This run uses the ASAP7 PDK with modified .lib files. The gates' delay, capacitance and power values were changed, so the results differ from those of the original ASAP7. The other PDK files (.lef, .gds, wire RC) are unchanged.

## config.mk

```make
export PLATFORM = asap7
export DESIGN_NAME = imem_loader
export DESIGN_NICKNAME = d
export VERILOG_FILES = /design/src/rtl/imem_loader.sv
export SDC_FILE = /design/constraint.sdc
export NUM_CORES = 1
export LEC_CHECK = 0
export BC_NLDM_LIB_FILES = /design/modified/asap7sc7p5t_AO_RVT_FF_nldm_211120.lib /design/modified/asap7sc7p5t_INVBUF_RVT_FF_nldm_220122.lib /design/modified/asap7sc7p5t_OA_RVT_FF_nldm_211120.lib /design/modified/asap7sc7p5t_SIMPLE_RVT_FF_nldm_211120.lib /design/modified/asap7sc7p5t_SEQ_RVT_FF_nldm_220123.lib
export CAP_MARGIN = 10
export CORE_MARGIN = 3
export CORE_UTILIZATION = 40
export CORNER = BC
export DETAILED_ROUTE_END_ITERATION = 12
export DONT_BUFFER_PORTS = 1
export HOLD_SLACK_MARGIN = 3.0
export PLACE_DENSITY = 0.6
export SLEW_MARGIN = 20
export SYNTH_ARGS = -nofsm -noshare
export SYNTH_HDL_FRONTEND = slang
export SYNTH_SLANG_ARGS = --single-unit
```

## constraint.sdc

```tcl
# times in ps, capacitances in fF
create_clock -name clk -period 210 [get_ports clk]
set_input_delay 10.5 -clock clk [delete_from_list [all_inputs] [get_ports clk]]
set_output_delay 10.5 -clock clk [all_outputs]
set_load 0.5 [all_outputs]
```

## src/rtl/imem_loader.sv

```systemverilog
// imem_loader: receives a byte stream from the host link, assembles little-endian
// 32-bit instruction words and writes them to consecutive instruction-memory
// locations starting at word 0. The stream is a 16-bit little-endian word count N
// followed by 4*N data bytes. The core is held in reset while a session is running.
module imem_loader #(
    parameter int DEPTH  = 512,
    parameter int ADDR_W = 9
) (
    input  logic              clk,
    input  logic              rst,
    input  logic              start,
    input  logic              byte_valid,
    input  logic [7:0]        byte_data,
    output logic              byte_ready,
    output logic              mem_we,
    output logic [ADDR_W-1:0] mem_waddr,
    output logic [31:0]       mem_wdata,
    output logic              busy,
    output logic              done,
    output logic              error,
    output logic              cpu_hold
);

    typedef enum logic [2:0] {
        S_IDLE   = 3'd0,
        S_LEN_LO = 3'd1,
        S_LEN_HI = 3'd2,
        S_DATA   = 3'd3,
        S_WRITE  = 3'd4,
        S_DONE   = 3'd5,
        S_ERROR  = 3'd6
    } state_t;

    localparam logic [15:0] DEPTH_W = 16'(DEPTH);

    state_t            state_r;
    logic [7:0]        len_lo_r;    // low byte of N, held until the high byte arrives
    logic [15:0]       len_r;       // word count N for the running session
    logic [1:0]        byte_idx_r;  // position of the next byte inside the current word
    logic [23:0]       asm_r;       // first three bytes of the word being assembled
    logic [ADDR_W:0]   addr_r;      // one extra bit so the count after the last word never wraps

    logic              xfer_s;
    logic [15:0]       len_full_s;
    logic [15:0]       next_count_s;

    // Handshake, header value and number of words written after the current write
    always_comb begin
        xfer_s       = byte_valid && byte_ready;
        len_full_s   = {byte_data, len_lo_r};
        next_count_s = 16'(addr_r) + 16'd1;
    end

    // Loader state machine; every output is registered here
    always_ff @(posedge clk) begin
        if (rst) begin
            state_r    <= S_IDLE;
            len_lo_r   <= 8'd0;
            len_r      <= 16'd0;
            byte_idx_r <= 2'd0;
            asm_r      <= 24'd0;
            addr_r     <= '0;
            byte_ready <= 1'b0;
            mem_we     <= 1'b0;
            mem_waddr  <= '0;
            mem_wdata  <= 32'd0;
            busy       <= 1'b0;
            done       <= 1'b0;
            error      <= 1'b0;
        end else begin
            case (state_r)
                S_IDLE, S_DONE, S_ERROR: begin
                    // start is only honoured when no session is running
                    if (start) begin
                        state_r    <= S_LEN_LO;
                        busy       <= 1'b1;
                        done       <= 1'b0;
                        error      <= 1'b0;
                        addr_r     <= '0;
                        byte_idx_r <= 2'd0;
                        byte_ready <= 1'b1;
                    end
                end
                S_LEN_LO: begin
                    if (xfer_s) begin
                        len_lo_r <= byte_data;
                        state_r  <= S_LEN_HI;
                    end
                end
                S_LEN_HI: begin
                    if (xfer_s) begin
                        len_r <= len_full_s;
                        // Reject an empty program or one larger than the memory
                        if ((len_full_s == 16'd0) || (len_full_s > DEPTH_W)) begin
                            state_r    <= S_ERROR;
                            busy       <= 1'b0;
                            error      <= 1'b1;
                            byte_ready <= 1'b0;
                        end else begin
                            state_r    <= S_DATA;
                            byte_idx_r <= 2'd0;
                        end
                    end
                end
                S_DATA: begin
                    if (xfer_s) begin
                        case (byte_idx_r)
                            2'd0: begin
                                asm_r[7:0] <= byte_data;
                                byte_idx_r <= 2'd1;
                            end
                            2'd1: begin
                                asm_r[15:8] <= byte_data;
                                byte_idx_r  <= 2'd2;
                            end
                            2'd2: begin
                                asm_r[23:16] <= byte_data;
                                byte_idx_r   <= 2'd3;
                            end
                            2'd3: begin
                                // Fourth byte completes the word; write it next cycle
                                mem_wdata  <= {byte_data, asm_r};
                                mem_waddr  <= addr_r[ADDR_W-1:0];
                                mem_we     <= 1'b1;
                                byte_ready <= 1'b0;
                                byte_idx_r <= 2'd0;
                                state_r    <= S_WRITE;
                            end
                            default: begin
                                byte_idx_r <= 2'd0;
                            end
                        endcase
                    end
                end
                S_WRITE: begin
                    mem_we <= 1'b0;
                    addr_r <= addr_r + {{ADDR_W{1'b0}}, 1'b1};
                    if (next_count_s == len_r) begin
                        state_r <= S_DONE;
                        busy    <= 1'b0;
                        done    <= 1'b1;
                    end else begin
                        state_r    <= S_DATA;
                        byte_ready <= 1'b1;
                    end
                end
                default: begin
                    state_r    <= S_IDLE;
                    byte_ready <= 1'b0;
                    mem_we     <= 1'b0;
                    busy       <= 1'b0;
                    done       <= 1'b0;
                    error      <= 1'b0;
                end
            endcase
        end
    end

    // The core is held in reset exactly while a session is in progress
    assign cpu_hold = busy;

endmodule
```

## asap7_excerpts/config.mk

```make
# Some lines of asap7/config.mk
# A value set with ?= is a default, which the design's own settings replace.
export DONT_USE_CELLS          = *x1p*_ASAP7* *xp*_ASAP7*
export DONT_USE_CELLS          += SDF* ICG*
export MIN_ROUTING_LAYER       ?= M2
export MIN_CLK_ROUTING_LAYER   ?= M4
export MAX_ROUTING_LAYER       ?= M7
```

## asap7_excerpts/tech.lef

```lef
# Some lines of asap7/lef/asap7_tech_1x_201209.lef
LAYER M2
  TYPE ROUTING ;
  DIRECTION HORIZONTAL ;
  WIDTH 0.018 ;
  PITCH 0.045 0.036 ;
END M2
LAYER M3
  TYPE ROUTING ;
  DIRECTION VERTICAL ;
  PITCH 0.036 ;
  WIDTH 0.018 ;
END M3
LAYER M4
  TYPE ROUTING ;
  DIRECTION HORIZONTAL ;
  PITCH 0.048 ;
  WIDTH 0.024 ;
END M4
LAYER M5
  TYPE ROUTING ;
  DIRECTION VERTICAL ;
  PITCH 0.048 ;
  WIDTH 0.024 ;
END M5
LAYER M6
  TYPE ROUTING ;
  DIRECTION HORIZONTAL ;
  PITCH 0.064 ;
  WIDTH 0.032 ;
END M6
LAYER M7
  TYPE ROUTING ;
  DIRECTION VERTICAL ;
  PITCH 0.064 ;
  WIDTH 0.032 ;
  TYPE ROUTING ;
  DIRECTION VERTICAL ;
END M7
# Some lines of asap7/lef/asap7sc7p5t_28_R_1x_220121a.lef
SITE asap7sc7p5t
  CLASS CORE ;
  SIZE 0.054 BY 0.270 ;
END asap7sc7p5t
```

## asap7_excerpts/setRC.tcl

```tcl
# Some lines of asap7/setRC.tcl
# Resistance in kohm and capacitance in fF, per um of wire. Final timing uses extracted values instead.
set_layer_rc -layer M2 -resistance 4.62311E-02 -capacitance 1.84542E-01
set_layer_rc -layer M3 -resistance 3.63251E-02 -capacitance 1.53955E-01
set_layer_rc -layer M4 -resistance 2.03083E-02 -capacitance 1.89434E-01
set_layer_rc -layer M5 -resistance 1.93005E-02 -capacitance 1.71593E-01
set_layer_rc -layer M6 -resistance 1.18619E-02 -capacitance 1.76146E-01
set_layer_rc -layer M7 -resistance 1.25311E-02 -capacitance 1.47030E-01
set_wire_rc -signal -resistance 3.23151E-02 -capacitance 1.73323E-01
set_wire_rc -clock -resistance 5.13971E-02 -capacitance 1.44549E-01
```

## asap7_excerpts/modified/cells.lib

```liberty
/* Modified .lib (not the original ASAP7 values) */
/* Excerpt of the modified library that the flow read. It holds, for a selection of cell families,
   the type with the most instances after synthesis (run 1). Some cells of the worst setup path
   after layout (run 1) are included. Delay tables are given for some arcs of that path, cut to the
   rows and columns near its slews and loads. Further tables are examples, with their first few
   index points only. All files have the units and conditions of the first. Everything else is left
   out. */
/* /design/modified/asap7sc7p5t_AO_RVT_FF_nldm_211120.lib (modified) */
library (asap7sc7p5t_AO_RVT_FF_nldm_211120) {
  delay_model : table_lookup;
  capacitive_load_unit (1,ff);
  leakage_power_unit : "1pW";
  time_unit : "1ps";
  voltage_unit : "1V";
  nom_voltage : 0.77;
  lu_table_template (delay_template_7x7_x1) {
    variable_1 : input_net_transition;
    variable_2 : total_output_net_capacitance;
  }
  cell (AO21x1_ASAP7_75t_R) {
    area : 0.08748;
    leakage_power () {
      value : 53.3098;
    }
    pin (Y) {
      direction : output;
      function : "(A1 * A2) + (B)";
      timing () {
        related_pin : "A2";
        timing_sense : positive_unate;
        timing_type : combinational;
        cell_rise (delay_template_7x7_x1) {
          index_1 ("10, 20");
          index_2 ("0.72, 1.44");
          values ( \
            "8.95245, 10.4262", \
            "10.3631, 11.873" \
          );
        }
      }
    }
    pin (A1) {
      direction : input;
      capacitance : 0.607608;
      rise_capacitance : 0.607608;
      fall_capacitance : 0.599365;
    }
    pin (A2) {
      direction : input;
      capacitance : 0.62149;
      rise_capacitance : 0.62149;
      fall_capacitance : 0.621321;
    }
    pin (B) {
      direction : input;
      capacitance : 0.621774;
      rise_capacitance : 0.614282;
      fall_capacitance : 0.621774;
    }
  }
}
/* /design/modified/asap7sc7p5t_INVBUF_RVT_FF_nldm_220122.lib (modified) */
library (asap7sc7p5t_INVBUF_RVT_FF_nldm_211120) {
  lu_table_template (delay_template_7x7_x1) {
    variable_1 : input_net_transition;
    variable_2 : total_output_net_capacitance;
  }
  cell (BUFx2_ASAP7_75t_R) {
    area : 0.0729;
    leakage_power () {
      value : 59.1454;
    }
    pin (Y) {
      direction : output;
      function : "A";
      timing () {
        related_pin : "A";
        timing_sense : positive_unate;
        timing_type : combinational;
        cell_rise (delay_template_7x7_x1) {
          index_1 ("5, 10");
          index_2 ("1.44, 2.88");
          values ( \
            "10.3947, 12.2681", \
            "11.6438, 13.5123" \
          );
        }
      }
    }
    pin (A) {
      direction : input;
      capacitance : 0.577042;
      rise_capacitance : 0.577042;
      fall_capacitance : 0.576706;
    }
  }
  cell (INVx1_ASAP7_75t_R) {
    area : 0.04374;
    leakage_power () {
      value : 21.8529;
    }
    pin (Y) {
      direction : output;
      function : "!A";
      timing () {
        related_pin : "A";
        timing_sense : negative_unate;
        timing_type : combinational;
        cell_rise (delay_template_7x7_x1) {
          index_1 ("5, 10, 20");
          index_2 ("0.72, 1.44");
          values ( \
            "3.39772, 4.68966", \
            "4.36463, 5.78979", \
            "5.73298, 7.62604" \
          );
        }
      }
    }
    pin (A) {
      direction : input;
      capacitance : 0.622182;
      rise_capacitance : 0.622147;
      fall_capacitance : 0.622182;
    }
  }
}
/* /design/modified/asap7sc7p5t_OA_RVT_FF_nldm_211120.lib (modified) */
library (asap7sc7p5t_OA_RVT_FF_nldm_211120) {
  lu_table_template (delay_template_7x7_x1) {
    variable_1 : input_net_transition;
    variable_2 : total_output_net_capacitance;
  }
  power_lut_template (power_template_7x7_x1) {
    variable_1 : input_transition_time;
    variable_2 : total_output_net_capacitance;
  }
  cell (OA211x2_ASAP7_75t_R) {
    area : 0.11664;
    leakage_power () {
      value : 62.6259;
    }
    pin (Y) {
      direction : output;
      function : "(A1 * B * C) + (A2 * B * C)";
      timing () {
        related_pin : "A1";
        timing_sense : positive_unate;
        timing_type : combinational;
        cell_rise (delay_template_7x7_x1) {
          index_1 ("5, 10, 20");
          index_2 ("1.44, 2.88, 5.76");
          values ( \
            "15.6808, 18.0172, 21.8762", \
            "16.8307, 19.0897, 22.9671", \
            "19.0448, 21.3586, 25.2215" \
          );
        }
      }
      internal_power () {
        related_pin : "C";
        when : "(!A1 * A2 * B)";
        rise_power (power_template_7x7_x1) {
          index_1 ("5, 10, 20");
          index_2 ("1.44, 2.88, 5.76");
          values ( \
            "0.297501, 0.305279, 0.317249", \
            "0.294742, 0.302257, 0.31433", \
            "0.291318, 0.297666, 0.301368" \
          );
        }
      }
    }
    pin (A1) {
      direction : input;
      capacitance : 0.546578;
      rise_capacitance : 0.542005;
      fall_capacitance : 0.546578;
    }
    pin (A2) {
      direction : input;
      capacitance : 0.576123;
      rise_capacitance : 0.575768;
      fall_capacitance : 0.576123;
    }
    pin (B) {
      direction : input;
      capacitance : 0.441387;
      rise_capacitance : 0.441387;
      fall_capacitance : 0.434594;
    }
    pin (C) {
      direction : input;
      capacitance : 0.451734;
      rise_capacitance : 0.451734;
      fall_capacitance : 0.443533;
    }
  }
}
/* /design/modified/asap7sc7p5t_SIMPLE_RVT_FF_nldm_211120.lib (modified) */
library (asap7sc7p5t_SIMPLE_RVT_FF_nldm_250407) {
  lu_table_template (delay_template_7x7) {
    variable_1 : input_net_transition;
    variable_2 : total_output_net_capacitance;
  }
  power_lut_template (power_template_7x7) {
    variable_1 : input_transition_time;
    variable_2 : total_output_net_capacitance;
  }
  cell (AND3x1_ASAP7_75t_R) {
    area : 0.08748;
    cell_leakage_power : 56.7444;
    leakage_power () {
      value : 56.7444;
    }
    pin (Y) {
      direction : output;
      function : "(A * B * C)";
    }
    pin (A) {
      direction : input;
      capacitance : 0.529191;
      rise_capacitance : 0.528462;
      fall_capacitance : 0.529191;
    }
    pin (B) {
      direction : input;
      capacitance : 0.496082;
      rise_capacitance : 0.496082;
      fall_capacitance : 0.487034;
    }
    pin (C) {
      direction : input;
      capacitance : 0.522788;
      rise_capacitance : 0.522788;
      fall_capacitance : 0.513117;
    }
  }
  cell (AND4x1_ASAP7_75t_R) {
    area : 0.10206;
    pin (Y) {
      direction : output;
      function : "(A * B * C * D)";
      timing () {
        related_pin : "D";
        timing_sense : positive_unate;
        timing_type : combinational;
        cell_rise (delay_template_7x7) {
          index_1 ("5, 10");
          index_2 ("0.72, 1.44");
          values ( \
            "15.9401, 18.0766", \
            "16.3818, 18.5163" \
          );
        }
      }
    }
    pin (A) {
      direction : input;
      capacitance : 0.532648;
      rise_capacitance : 0.531674;
      fall_capacitance : 0.532648;
    }
    pin (B) {
      direction : input;
      capacitance : 0.497226;
      rise_capacitance : 0.497226;
      fall_capacitance : 0.488686;
    }
    pin (C) {
      direction : input;
      capacitance : 0.49581;
      rise_capacitance : 0.49581;
      fall_capacitance : 0.486512;
    }
    pin (D) {
      direction : input;
      capacitance : 0.510345;
      rise_capacitance : 0.510345;
      fall_capacitance : 0.500457;
    }
  }
  cell (AND5x2_ASAP7_75t_R) {
    area : 0.2916;
    pin (Y) {
      direction : output;
      function : "(A * B * C * D * E)";
      timing () {
        related_pin : "C";
        timing_sense : positive_unate;
        timing_type : combinational;
        cell_rise (delay_template_7x7) {
          index_1 ("5, 10, 20");
          index_2 ("5.76, 11.52");
          values ( \
            "25.5156, 32.2485", \
            "26.2461, 32.9566", \
            "27.4941, 34.2081" \
          );
        }
      }
    }
    pin (A) {
      direction : input;
      capacitance : 0.88017;
      rise_capacitance : 0.877457;
      fall_capacitance : 0.88017;
    }
    pin (B) {
      direction : input;
      capacitance : 0.841266;
      rise_capacitance : 0.841266;
      fall_capacitance : 0.816148;
    }
    pin (C) {
      direction : input;
      capacitance : 0.867016;
      rise_capacitance : 0.867016;
      fall_capacitance : 0.841679;
    }
    pin (D) {
      direction : input;
      capacitance : 0.840043;
      rise_capacitance : 0.840043;
      fall_capacitance : 0.811823;
    }
    pin (E) {
      direction : input;
      capacitance : 0.83055;
      rise_capacitance : 0.83055;
      fall_capacitance : 0.802299;
    }
  }
  cell (MAJx2_ASAP7_75t_R) {
    area : 0.13122;
    cell_leakage_power : 96.6396;
    leakage_power () {
      value : 96.6396;
    }
    pin (Y) {
      direction : output;
      function : "(A * B) + (A * C) + (B * C)";
      timing () {
        related_pin : "A";
        timing_sense : positive_unate;
        timing_type : combinational;
        cell_rise (delay_template_7x7) {
          index_1 ("5, 10, 20");
          index_2 ("1.44, 2.88");
          values ( \
            "15.7411, 18.1764", \
            "17.1091, 19.5407", \
            "19.8154, 22.2397" \
          );
        }
      }
    }
    pin (A) {
      direction : input;
      capacitance : 0.660089;
      rise_capacitance : 0.660089;
      fall_capacitance : 0.659783;
    }
    pin (B) {
      direction : input;
      capacitance : 1.2507;
      rise_capacitance : 1.23965;
      fall_capacitance : 1.2507;
    }
    pin (C) {
      direction : input;
      capacitance : 1.07706;
      rise_capacitance : 1.07451;
      fall_capacitance : 1.07706;
    }
  }
  cell (NAND2x1_ASAP7_75t_R) {
    area : 0.08748;
    cell_leakage_power : 41.623;
    leakage_power () {
      value : 41.623;
    }
    pin (Y) {
      direction : output;
      function : "(!A) + (!B)";
      timing () {
        related_pin : "A";
        timing_sense : negative_unate;
        timing_type : combinational;
        cell_rise (delay_template_7x7) {
          index_1 ("5, 10");
          index_2 ("0.72, 1.44, 2.88");
          values ( \
            "3.95502, 4.97617, 6.96114", \
            "4.79093, 5.81818, 7.81667" \
          );
        }
      }
      internal_power () {
        related_pin : "B";
        rise_power (power_template_7x7) {
          index_1 ("5, 10, 20");
          index_2 ("0.72, 1.44, 2.88");
          values ( \
            "0.240863, 0.263341, 0.283908", \
            "0.219681, 0.239183, 0.261867", \
            "0.212193, 0.223859, 0.239511" \
          );
        }
      }
    }
    pin (A) {
      direction : input;
      capacitance : 0.776866;
      rise_capacitance : 0.776866;
      fall_capacitance : 0.752623;
    }
    pin (B) {
      direction : input;
      capacitance : 0.777996;
      rise_capacitance : 0.776837;
      fall_capacitance : 0.777996;
    }
  }
  cell (NOR2x1_ASAP7_75t_R) {
    area : 0.08748;
    cell_leakage_power : 53.2126;
    leakage_power () {
      value : 53.2126;
    }
    pin (Y) {
      direction : output;
      function : "(!A * !B)";
      timing () {
        related_pin : "A";
        timing_sense : negative_unate;
        timing_type : combinational;
        cell_rise (delay_template_7x7) {
          index_1 ("5, 10");
          index_2 ("0.72, 1.44, 2.88");
          values ( \
            "6.52121, 8.33682, 11.8879", \
            "7.69256, 9.56612, 13.135" \
          );
        }
      }
    }
    pin (A) {
      direction : input;
      capacitance : 1.20928;
      rise_capacitance : 1.16855;
      fall_capacitance : 1.20928;
    }
    pin (B) {
      direction : input;
      capacitance : 1.22565;
      rise_capacitance : 1.22565;
      fall_capacitance : 1.22348;
    }
  }
  cell (OR2x2_ASAP7_75t_R) {
    area : 0.08748;
    cell_leakage_power : 131.363;
    leakage_power () {
      value : 131.363;
    }
    pin (Y) {
      direction : output;
      function : "(A) + (B)";
      timing () {
        related_pin : "B";
        timing_sense : positive_unate;
        timing_type : combinational;
        cell_fall (delay_template_7x7) {
          index_1 ("20, 40");
          index_2 ("1.44, 2.88");
          values ( \
            "19.5002, 21.7918", \
            "23.8345, 26.2096" \
          );
        }
      }
    }
    pin (A) {
      direction : input;
      capacitance : 0.533931;
      rise_capacitance : 0.522205;
      fall_capacitance : 0.533931;
    }
    pin (B) {
      direction : input;
      capacitance : 0.531999;
      rise_capacitance : 0.531999;
      fall_capacitance : 0.531468;
    }
  }
  cell (XNOR2x2_ASAP7_75t_R) {
    area : 0.16038;
    cell_leakage_power : 121.948;
    leakage_power () {
      value : 121.948;
    }
    pin (Y) {
      direction : output;
      function : "(A * B) + (!A * !B)";
      timing () {
        related_pin : "A";
        timing_sense : non_unate;
        timing_type : combinational;
        cell_rise (delay_template_7x7) {
          index_1 ("5, 10, 20, 40");
          index_2 ("1.44, 2.88");
          values ( \
            "19.2838, 21.3925", \
            "20.3584, 22.4721", \
            "22.239, 24.35", \
            "24.9455, 27.0562" \
          );
        }
      }
    }
    pin (A) {
      direction : input;
      capacitance : 1.13635;
      rise_capacitance : 1.12962;
      fall_capacitance : 1.13635;
    }
    pin (B) {
      direction : input;
      capacitance : 1.06506;
      rise_capacitance : 1.06506;
      fall_capacitance : 0.964128;
    }
  }
}
/* /design/modified/asap7sc7p5t_SEQ_RVT_FF_nldm_220123.lib (modified) */
library (asap7sc7p5t_SEQ_RVT_FF_nldm_220123) {
  lu_table_template (delay_template_7x7) {
    variable_1 : input_net_transition;
    variable_2 : total_output_net_capacitance;
  }
  power_lut_template (passive_power_template_7x1) {
    variable_1 : input_transition_time;
  }
  cell (DFFHQNx1_ASAP7_75t_R) {
    area : 0.2916;
    leakage_power () {
      value : 105.489;
    }
    pin (QN) {
      direction : output;
      function : "IQN";
      timing () {
        related_pin : "CLK";
        timing_sense : non_unate;
        timing_type : rising_edge;
        cell_fall (delay_template_7x7) {
          index_1 ("10, 20");
          index_2 ("1.44, 2.88");
          values ( \
            "34.7049, 40.0784", \
            "37.2308, 42.5986" \
          );
        }
      }
    }
    pin (CLK) {
      direction : input;
      capacitance : 0.396728;
      rise_capacitance : 0.393261;
      fall_capacitance : 0.396728;
      internal_power () {
        when : "(!D * !QN)";
        fall_power (passive_power_template_7x1) {
          index_1 ("5, 10, 20");
          values ( \
            "0.70804, 0.702325, 0.697238" \
          );
        }
      }
    }
    pin (D) {
      direction : input;
      capacitance : 0.472226;
      rise_capacitance : 0.472226;
      fall_capacitance : 0.470635;
    }
    ff (IQN,IQNN) {
      clocked_on : "CLK";
      next_state : "!D";
    }
  }
}
```

# results with the modified .lib
==> Use of the excerpt's cells after synthesis (run 1) <==
{ "synth_cells_by_type": {"columns": ["cell", "count", "total_area_um2"], "rows": [
  ["DFFHQNx1", 109, 31.784],
  ["NAND2x1", 97, 8.486],
  ["OA211x2", 95, 11.081],
  ["INVx1", 73, 3.193],
  ["BUFx2", 39, 2.843],
  ["OR2x2", 20, 1.750],
  ["AO21x1", 18, 1.575],
  ["AND3x1", 13, 1.137],
  ["XNOR2x2", 12, 1.925],
  ["NOR2x1", 12, 1.050],
  ["AND4x1", 5, 0.510],
  ["MAJx2", 2, 0.262],
  ["AND5x2", 1, 0.292],
  ["other types (17)", 78, 8.763],
  ["all cells", 574, 74.650]
]} }

==> Cell delays on the worst setup path of the routed design (run 1) <==
Extracted parasitics: loads include the wires, and delays are computed at the effective capacitance, not at the whole load.
{ "layout_path_start": {"kind": "register to register", "launch_clock_arrival_ps": 38.5} }
{ "layout_arcs": {"columns": ["cell", "pins", "edges", "wire_delay_in_ps", "input_transition_ps", "load_fF", "cell_delay_ps", "out_arrival_ps"], "rows": [
  ["DFFHQNx1", "CLK->QN", "rise->fall", 0.0, 15.9, 2.84, 41.4, 79.8],
  ["OR3x1", "C->Y", "fall->fall", 0.1, 23.0, 5.76, 34.4, 114.4],
  ["OR2x2", "B->Y", "fall->fall", 0.3, 32.0, 2.68, 24.1, 138.7],
  ["XNOR2x2", "A->Y", "fall->rise", 0.1, 11.1, 0.64, 19.4, 158.2],
  ["AND4x1", "D->Y", "rise->rise", 0.1, 6.0, 1.17, 17.3, 175.6],
  ["AND5x2", "C->Y", "rise->rise", 0.1, 9.6, 5.45, 25.2, 200.9],
  ["AO21x1", "A2->Y", "rise->rise", 1.6, 19.2, 0.63, 10.1, 212.6],
  ["AND4x1", "D->Y", "rise->rise", 0.1, 5.0, 0.53, 15.4, 228.0]
]} }
{ "layout_capture": {"t_arrival_ps": 228.0, "required_ps": 243.2, "setup_slack_ps": 15.1} }

# results with the modified .lib
==> flow_summary.toml, run 1 <==
[status]
status = "complete, no violations"

[worst_setup_path]
critical_path_arrival_ps = 228
crit_type = "reg2reg"
max_stage_delay_ps = 41
rr_worst_depth = 7
r2r_start = "addr_r[2]$_SDFFE_PP0P_"
cpMostUsedCell = "AND4x1"
worst_setup_path_start_kind = "flop"
crit_required_ps = 243
cp_max_fo = 7
critPathLaunch = "addr_r[2]$_SDFFE_PP0P_"
slowest_stage = "DFFHQNx1"
crit_chain = "OR3x1 > OR2x2 > XNOR2x2 > AND4x1 > AND5x2 > AO21x1 > AND4x1"
reg2reg_to = "done$_SDFFE_PP0P_"
r2r_setup_slack_ps = 15
cp-end-kind = "flop"

[yosys]
dominantRegCellSynth = "DFFHQNx1"
synth_area_per_cell_um2 = 0.130
yosysSeqAreaShare_pct = 42.6
synthCells = 574
syn_nets = 586
ys_types = 30
synth_area_leader_cell = "DFFHQNx1"
synth_seq_cells = 109
yosys-top-cells-area = "DFFHQNx1 43%, OA211x2 15%, NAND2x1 11%"
syn_area_um2 = 74.7
yosys_warnings = 1
synthArstFlopShare_pct = 0
synth_top_area_share_pct = 42.6

[timing]
hold_viol = 0
slew_violations = 0
max_freq_mhz = 5130
period_share_pct = 92.8
rsz0062_at_grt = "false"
finalSetupTns_ps = 0
finalSetupViolCount = 0
max_slew_margin_pct = 43.2
fin_worst_skew_ps = 3.00
setup_ws_ps = 15.1
layout_min_cycle_time_ps = 195
tightest_slew_ps = 182

[floorplanning]
dieArea_um2 = 387
ioPinCount = 59
start_util_pct = 41.5
rows = 49
die_w_um = 19.7
core-area_um2 = 180
die_h_um = 19.7

[place]
dpl_cell_area_um2 = 75.8
io_buffers = 0
post-dp-hpwl_mm = 1.08
dpl_worst_slack_ps = 11.3
gp_congestion = 0.524

[routing]
top_layer = "M5"
drc = 0
drtIter0Drc = 106
m2_length_um = 608
dr.pass1.iters = 4
route.vias.total = 4979
routed-wl-m3_um = 778
wl_per_cell_um = 2.27
ant_nets = 0
wl_mm = 1.59
via_per_inst = 7.10
wl_m4_um = 156

[worst_hold_path]
min_to = "len_lo_r[1]$_SDFFE_PP0P_"
worstHoldPathType = "in2reg"
worstHoldStart = "byte_valid"
hold_path_depth = 3

[clocking]
insertion_delay_ps = 40
clkTransAtPathRegs_ps = 18
cts_buffer_depth = 2
cts_tree = "done"
clockRootBuffer = "BUFx4"
cts_num_sinks = 109
cts_made_buffers = 9
h-tree-depth = 3

[global_routing]
track_usage_pct = 4.87
grt_pass1_wl_mm = 2.41
grt_remaining_overflow = 0
grt_max_degree = 98
grt_pass1_vias = 4510

[power_and_ir_drop]
seqPwrFrac_pct = 47.6
p_comb_share_pct = 33.0
netSwitchingPower_uw = 580
p_clk_share_pct = 19.4
max-vdd-ir-drop_uv = 5980
powerDensity_nw_per_um2 = 22600
switching_share_pct = 32.0
p_leak_nw = 38.1
intPower_mw = 1.23

[final_layout]
layout-drive-gt1-share_pct = 38.1
fin_util_pct = 44.6
antenna_cells = 0
layout.nets = 611
final_area_um2 = 80.2
area_growth_pct = 7.46

[run]
maxCapViolCount = 0
[through the flow]
step	hold WS [ps]	power (mW)	std cells
floorplan	13.5	1.42	574
global placement	6.69	1.45	646
detailed placement	7.07	1.46	646
CTS	3.13	1.82	701
global route	3.02	1.87	701
finish	4.81	1.81	701
[final cells by class]
class                   count  area, um2
flip-flops and latches    109       31.8
repair buffers             59       4.75
clock buffers              10       1.04
multi-input cells         347       36.1
clock inverters             5      0.467
inverters                  73       3.19
well taps                  98       2.86
fillers                   913       99.8
[kinds of logic after synthesis]
kind of cell	share of synthesized area, %
flops	42.6
compound gates	22.8
xor+xnor	3.01
simple gates	22.2
buf+inv	9.02
fa+ha+maj	0.352
[worst max path at each step]
stage	end	slack (ps)	depth (start not counted)
final	done$_SDFFE_PP0P_	15	7
after global routing	done$_SDFFE_PP0P_	10	7
after CTS	done$_SDFFE_PP0P_	16	7
after detailed placement	done$_SDFFE_PP0P_	11	7
after global placement	done$_SDFFE_PP0P_	14	7
after floorplan	done$_SDFFE_PP0P_	12	7
[flip-flops by register name, indices dropped and copies added (netlist names)]
register and flops:
addr_r 10, byte_idx_r 2, done 1, state_r 3, busy 1, error 1, mem_waddr 9, len_r 16
mem_we 1, byte_ready 1, len_lo_r 8, asm_r 24, mem_wdata 32
[cells in the mapped netlist (5+ instances only)]
library cell / count
OR3x1: 13
OA211x2: 95
AOI21x1: 9
NAND2x1: 97
OR4x1: 7
AND2x2: 7
BUFx2: 39
AND4x1: 5
INVx1: 73
OA21x2: 15
NOR2x1: 12
AO21x1: 18
DFFHQNx1: 109
AND3x1: 13
XNOR2x2: 12
OR2x2: 20
[worst max-delay path, delay by kind of cell, from the launching register on]
family | cells | cell delay (ps)
xor+xnor | 1 | 19
compound gates | 1 | 10
flops | 1 | 41
simple gates | 5 | 116
[power by group through the flow]
stage	combinational [mW]	clock [mW]	sequential, mW
after detailed placement	0.566	0	0.890
final	0.598	0.351	0.862
after global placement	0.559	0	0.891
after CTS	0.598	0.355	0.863
after floorplan	0.540	0	0.878
after global routing	0.625	0.377	0.864
[cells in the final DEF (no fill, tap or decap), drive strengths merged, types with 4 or more instances in the layout]
| master | n |
|---|---|
| OAI21 | 4 |
| XNOR2 | 12 |
| OR4 | 7 |
| AO21 | 18 |
| OA211 | 95 |
| BUF | 69 |
| OR2 | 20 |
| OR3 | 14 |
| AND3 | 13 |
| INV | 78 |
| NAND2 | 97 |
| AND2 | 7 |
| DFFHQN | 109 |
| AOI21 | 9 |
| OA21 | 15 |
| NOR2 | 12 |
| AND4 | 5 |
[metal layers]
metal | up-vias | track usage [%]
M1 | 1979 | -
M2 | 2725 | 10.3
M3 | 218 | 9.74
M4 | 57 | 2.05
M5 | 0 | 1.51
M6 | 0 | 0
M7 | - | 0
[what timing repair did]
action,CTS,global route
hold endpoints to repair,62,0
setup buffers,0,0
setup endpoints to repair,0,0
gates resized for setup,0,0
hold buffers,40,0
(Power assumes the default switching activity.)
==> run 2, diff against run 1 <==
==> constraint.sdc (replaced) <==
# times in ps, capacitances in fF
create_clock -name clk -period 225 [get_ports clk]
set_input_delay 11.25 -clock clk [delete_from_list [all_inputs] [get_ports clk]]
set_output_delay 11.25 -clock clk [all_outputs]
set_load 0.5 [all_outputs]
# results with the modified .lib
==> flow_summary.toml, run 2 (same netlist as run 1, synthesis figures left out) <==
[worst_setup_path]
crit_buf_inv = 1
crit_chain = "OR3x1 > OR2x2 > XNOR2x2 > AND4x1 > AND5x2 > OR2x2 > AOI21x1 > BUFx2"
critical_path_arrival_ps = 245
endpoint = "state_r[1]$_SDFFE_PP0P_"
critPathLaunch = "addr_r[2]$_SDFFE_PP0P_"
worst_setup_path_start_kind = "flop"
cp_max_fo = 8
path_depth = 8
reg2reg_to = "state_r[1]$_SDFFE_PP0P_"
cpMostUsedCell = "OR2x2"
cp-end-kind = "flop"
r2r_setup_slack_ps = 16
crit_type = "reg2reg"
max_stage_delay_ps = 47
crit_required_ps = 261
path_delay_family = "simple AND/OR/NAND/NOR gates"
slowest_stage = "DFFHQNx1"
r2r_start = "addr_r[2]$_SDFFE_PP0P_"
rr_worst_depth = 8

[timing]
max_slew_margin_pct = 41.2
tightest_slew_ps = 188
finalSetupViolCount = 0
fin_worst_skew_ps = 3.47
hold_viol = 0
setup_ws_ps = 16.0
layout_min_cycle_time_ps = 209
slew_violations = 0
finalSetupTns_ps = 0
period_share_pct = 92.9
rsz0062_at_grt = "false"
max_freq_mhz = 4780

[final_layout]
area_growth_pct = 7.21
layout_common_cells = "109 x DFFHQNx1, 97 x NAND2x1, 95 x OA211x2"
final_common_cell = "DFFHQNx1"
top_register = "mem_wdata"
final_area_um2 = 80.0
fin_util_pct = 44.5
register_area_um2 = 31.8
multi_input_area_um2 = 36.1
largest_reg_flops = 32
final_cells = 698
antenna_cells = 0
layout-drive-gt1-share_pct = 37.8
n_fill_cell = 889
layout.nets = 607
reg.largest.list = "mem_wdata x32, asm_r x24, len_r x16"

[routing]
dr.pass1.iters = 3
drc = 0
wl_per_cell_um = 2.23
via_per_inst = 7.04
m2_length_um = 606
ant_nets = 0
top_layer = "M5"
wl_m4_um = 149
route.vias.total = 4914
wl_mm = 1.56
drtIter0Drc = 171
routed-wl-m3_um = 746

[place]
dpl_worst_slack_ps = 14.2
gp_congestion = 0.525
io_buffers = 0
dpl_cell_area_um2 = 75.2
post-dp-hpwl_mm = 1.05
placed_cells = 641

[floorplanning]
ioPinCount = 59
dieArea_um2 = 387
rows = 49
die_h_um = 19.7
die_w_um = 19.7
core-area_um2 = 180
start_util_pct = 41.5

[global_routing]
grt_max_degree = 98
grt_pass1_wl_mm = 2.40
track_usage_pct = 4.83
grt_remaining_overflow = 0
grt_pass1_vias = 4487

[clocking]
cts_num_sinks = 109
cts_tree = "done"
h-tree-depth = 3
insertion_delay_ps = 40
cts_made_buffers = 9
clkTransAtPathRegs_ps = 16
clockRootBuffer = "BUFx4"
cts_buffer_depth = 2

[run]
maxCapViolCount = 0

[power_and_ir_drop]
p_leak_nw = 37.5
powerDensity_nw_per_um2 = 21200
max-vdd-ir-drop_uv = 6870

[worst_hold_path]
worstHoldPathType = "in2reg"

[status]
status = "complete, no violations"
-- run 2: layout make-up --
type | count | share of cell area (%)
multi-input combinational | 347 | 45.1
sequential | 109 | 39.7
timing repair buffer | 55 | 5.34
inverter | 73 | 3.99
tap | 98 | 3.57
clock buffer | 10 | 1.29
clock inverter | 6 | 0.947
-- run 2: power by group --
| part | total [mW] | switching (mW) | internal, mW | leakage [nW] |
|---|---|---|---|---|
| registers | 0.797 | 0.0289 | 0.768 | 12.6 |
| clock network | 0.335 | 0.221 | 0.114 | 0.814 |
| logic | 0.565 | 0.294 | 0.271 | 24.1 |
| total | 1.70 | 0.544 | 1.15 | 37.5 |
-- run 2: how the worst min path moves through the flow --
stage,cells past startpoint,endpoint,from
after global placement,1,byte_idx_r[1]$_SDFFE_PP0P_,rst
after CTS,5,busy$_SDFFE_PP0P_,byte_data[2]
after floorplan,2,byte_ready$_SDFFE_PP0P_,rst
final,3,state_r[0]$_SDFFE_PP0P_,rst
after detailed placement,1,state_r[1]$_SDFFE_PP0P_,rst
after global routing,4,mem_wdata[26]$_SDFFE_PP0P_,byte_data[2]
-- run 2: per-layer routing --
metal	up-vias	global-route usage, %
M1	1972	-
M2	2678	10.3
M3	210	9.41
M4	54	2.28
M5	0	1.49
M6	0	0
M7	-	0
-- run 2: stage by stage --
stage          power, mW  hold WS (ps)
2_1_floorplan       1.32          14.3
4_1_cts             1.70          3.11
3_5_place_dp        1.36          8.52
5_1_grt             1.75          3.44
3_3_place_gp        1.35          8.21
6_report            1.70          2.13
-- run 2: repair_timing --
item,CTS,global route
gates resized for setup,0,0
setup buffers,0,0
hold buffers,41,0
endpoints found under the hold margin,62,0
-- run 2: worst min-delay path, stage by stage --
cell and delay, ps:
INVx1 2, BUFx3 18, AND4x1 16
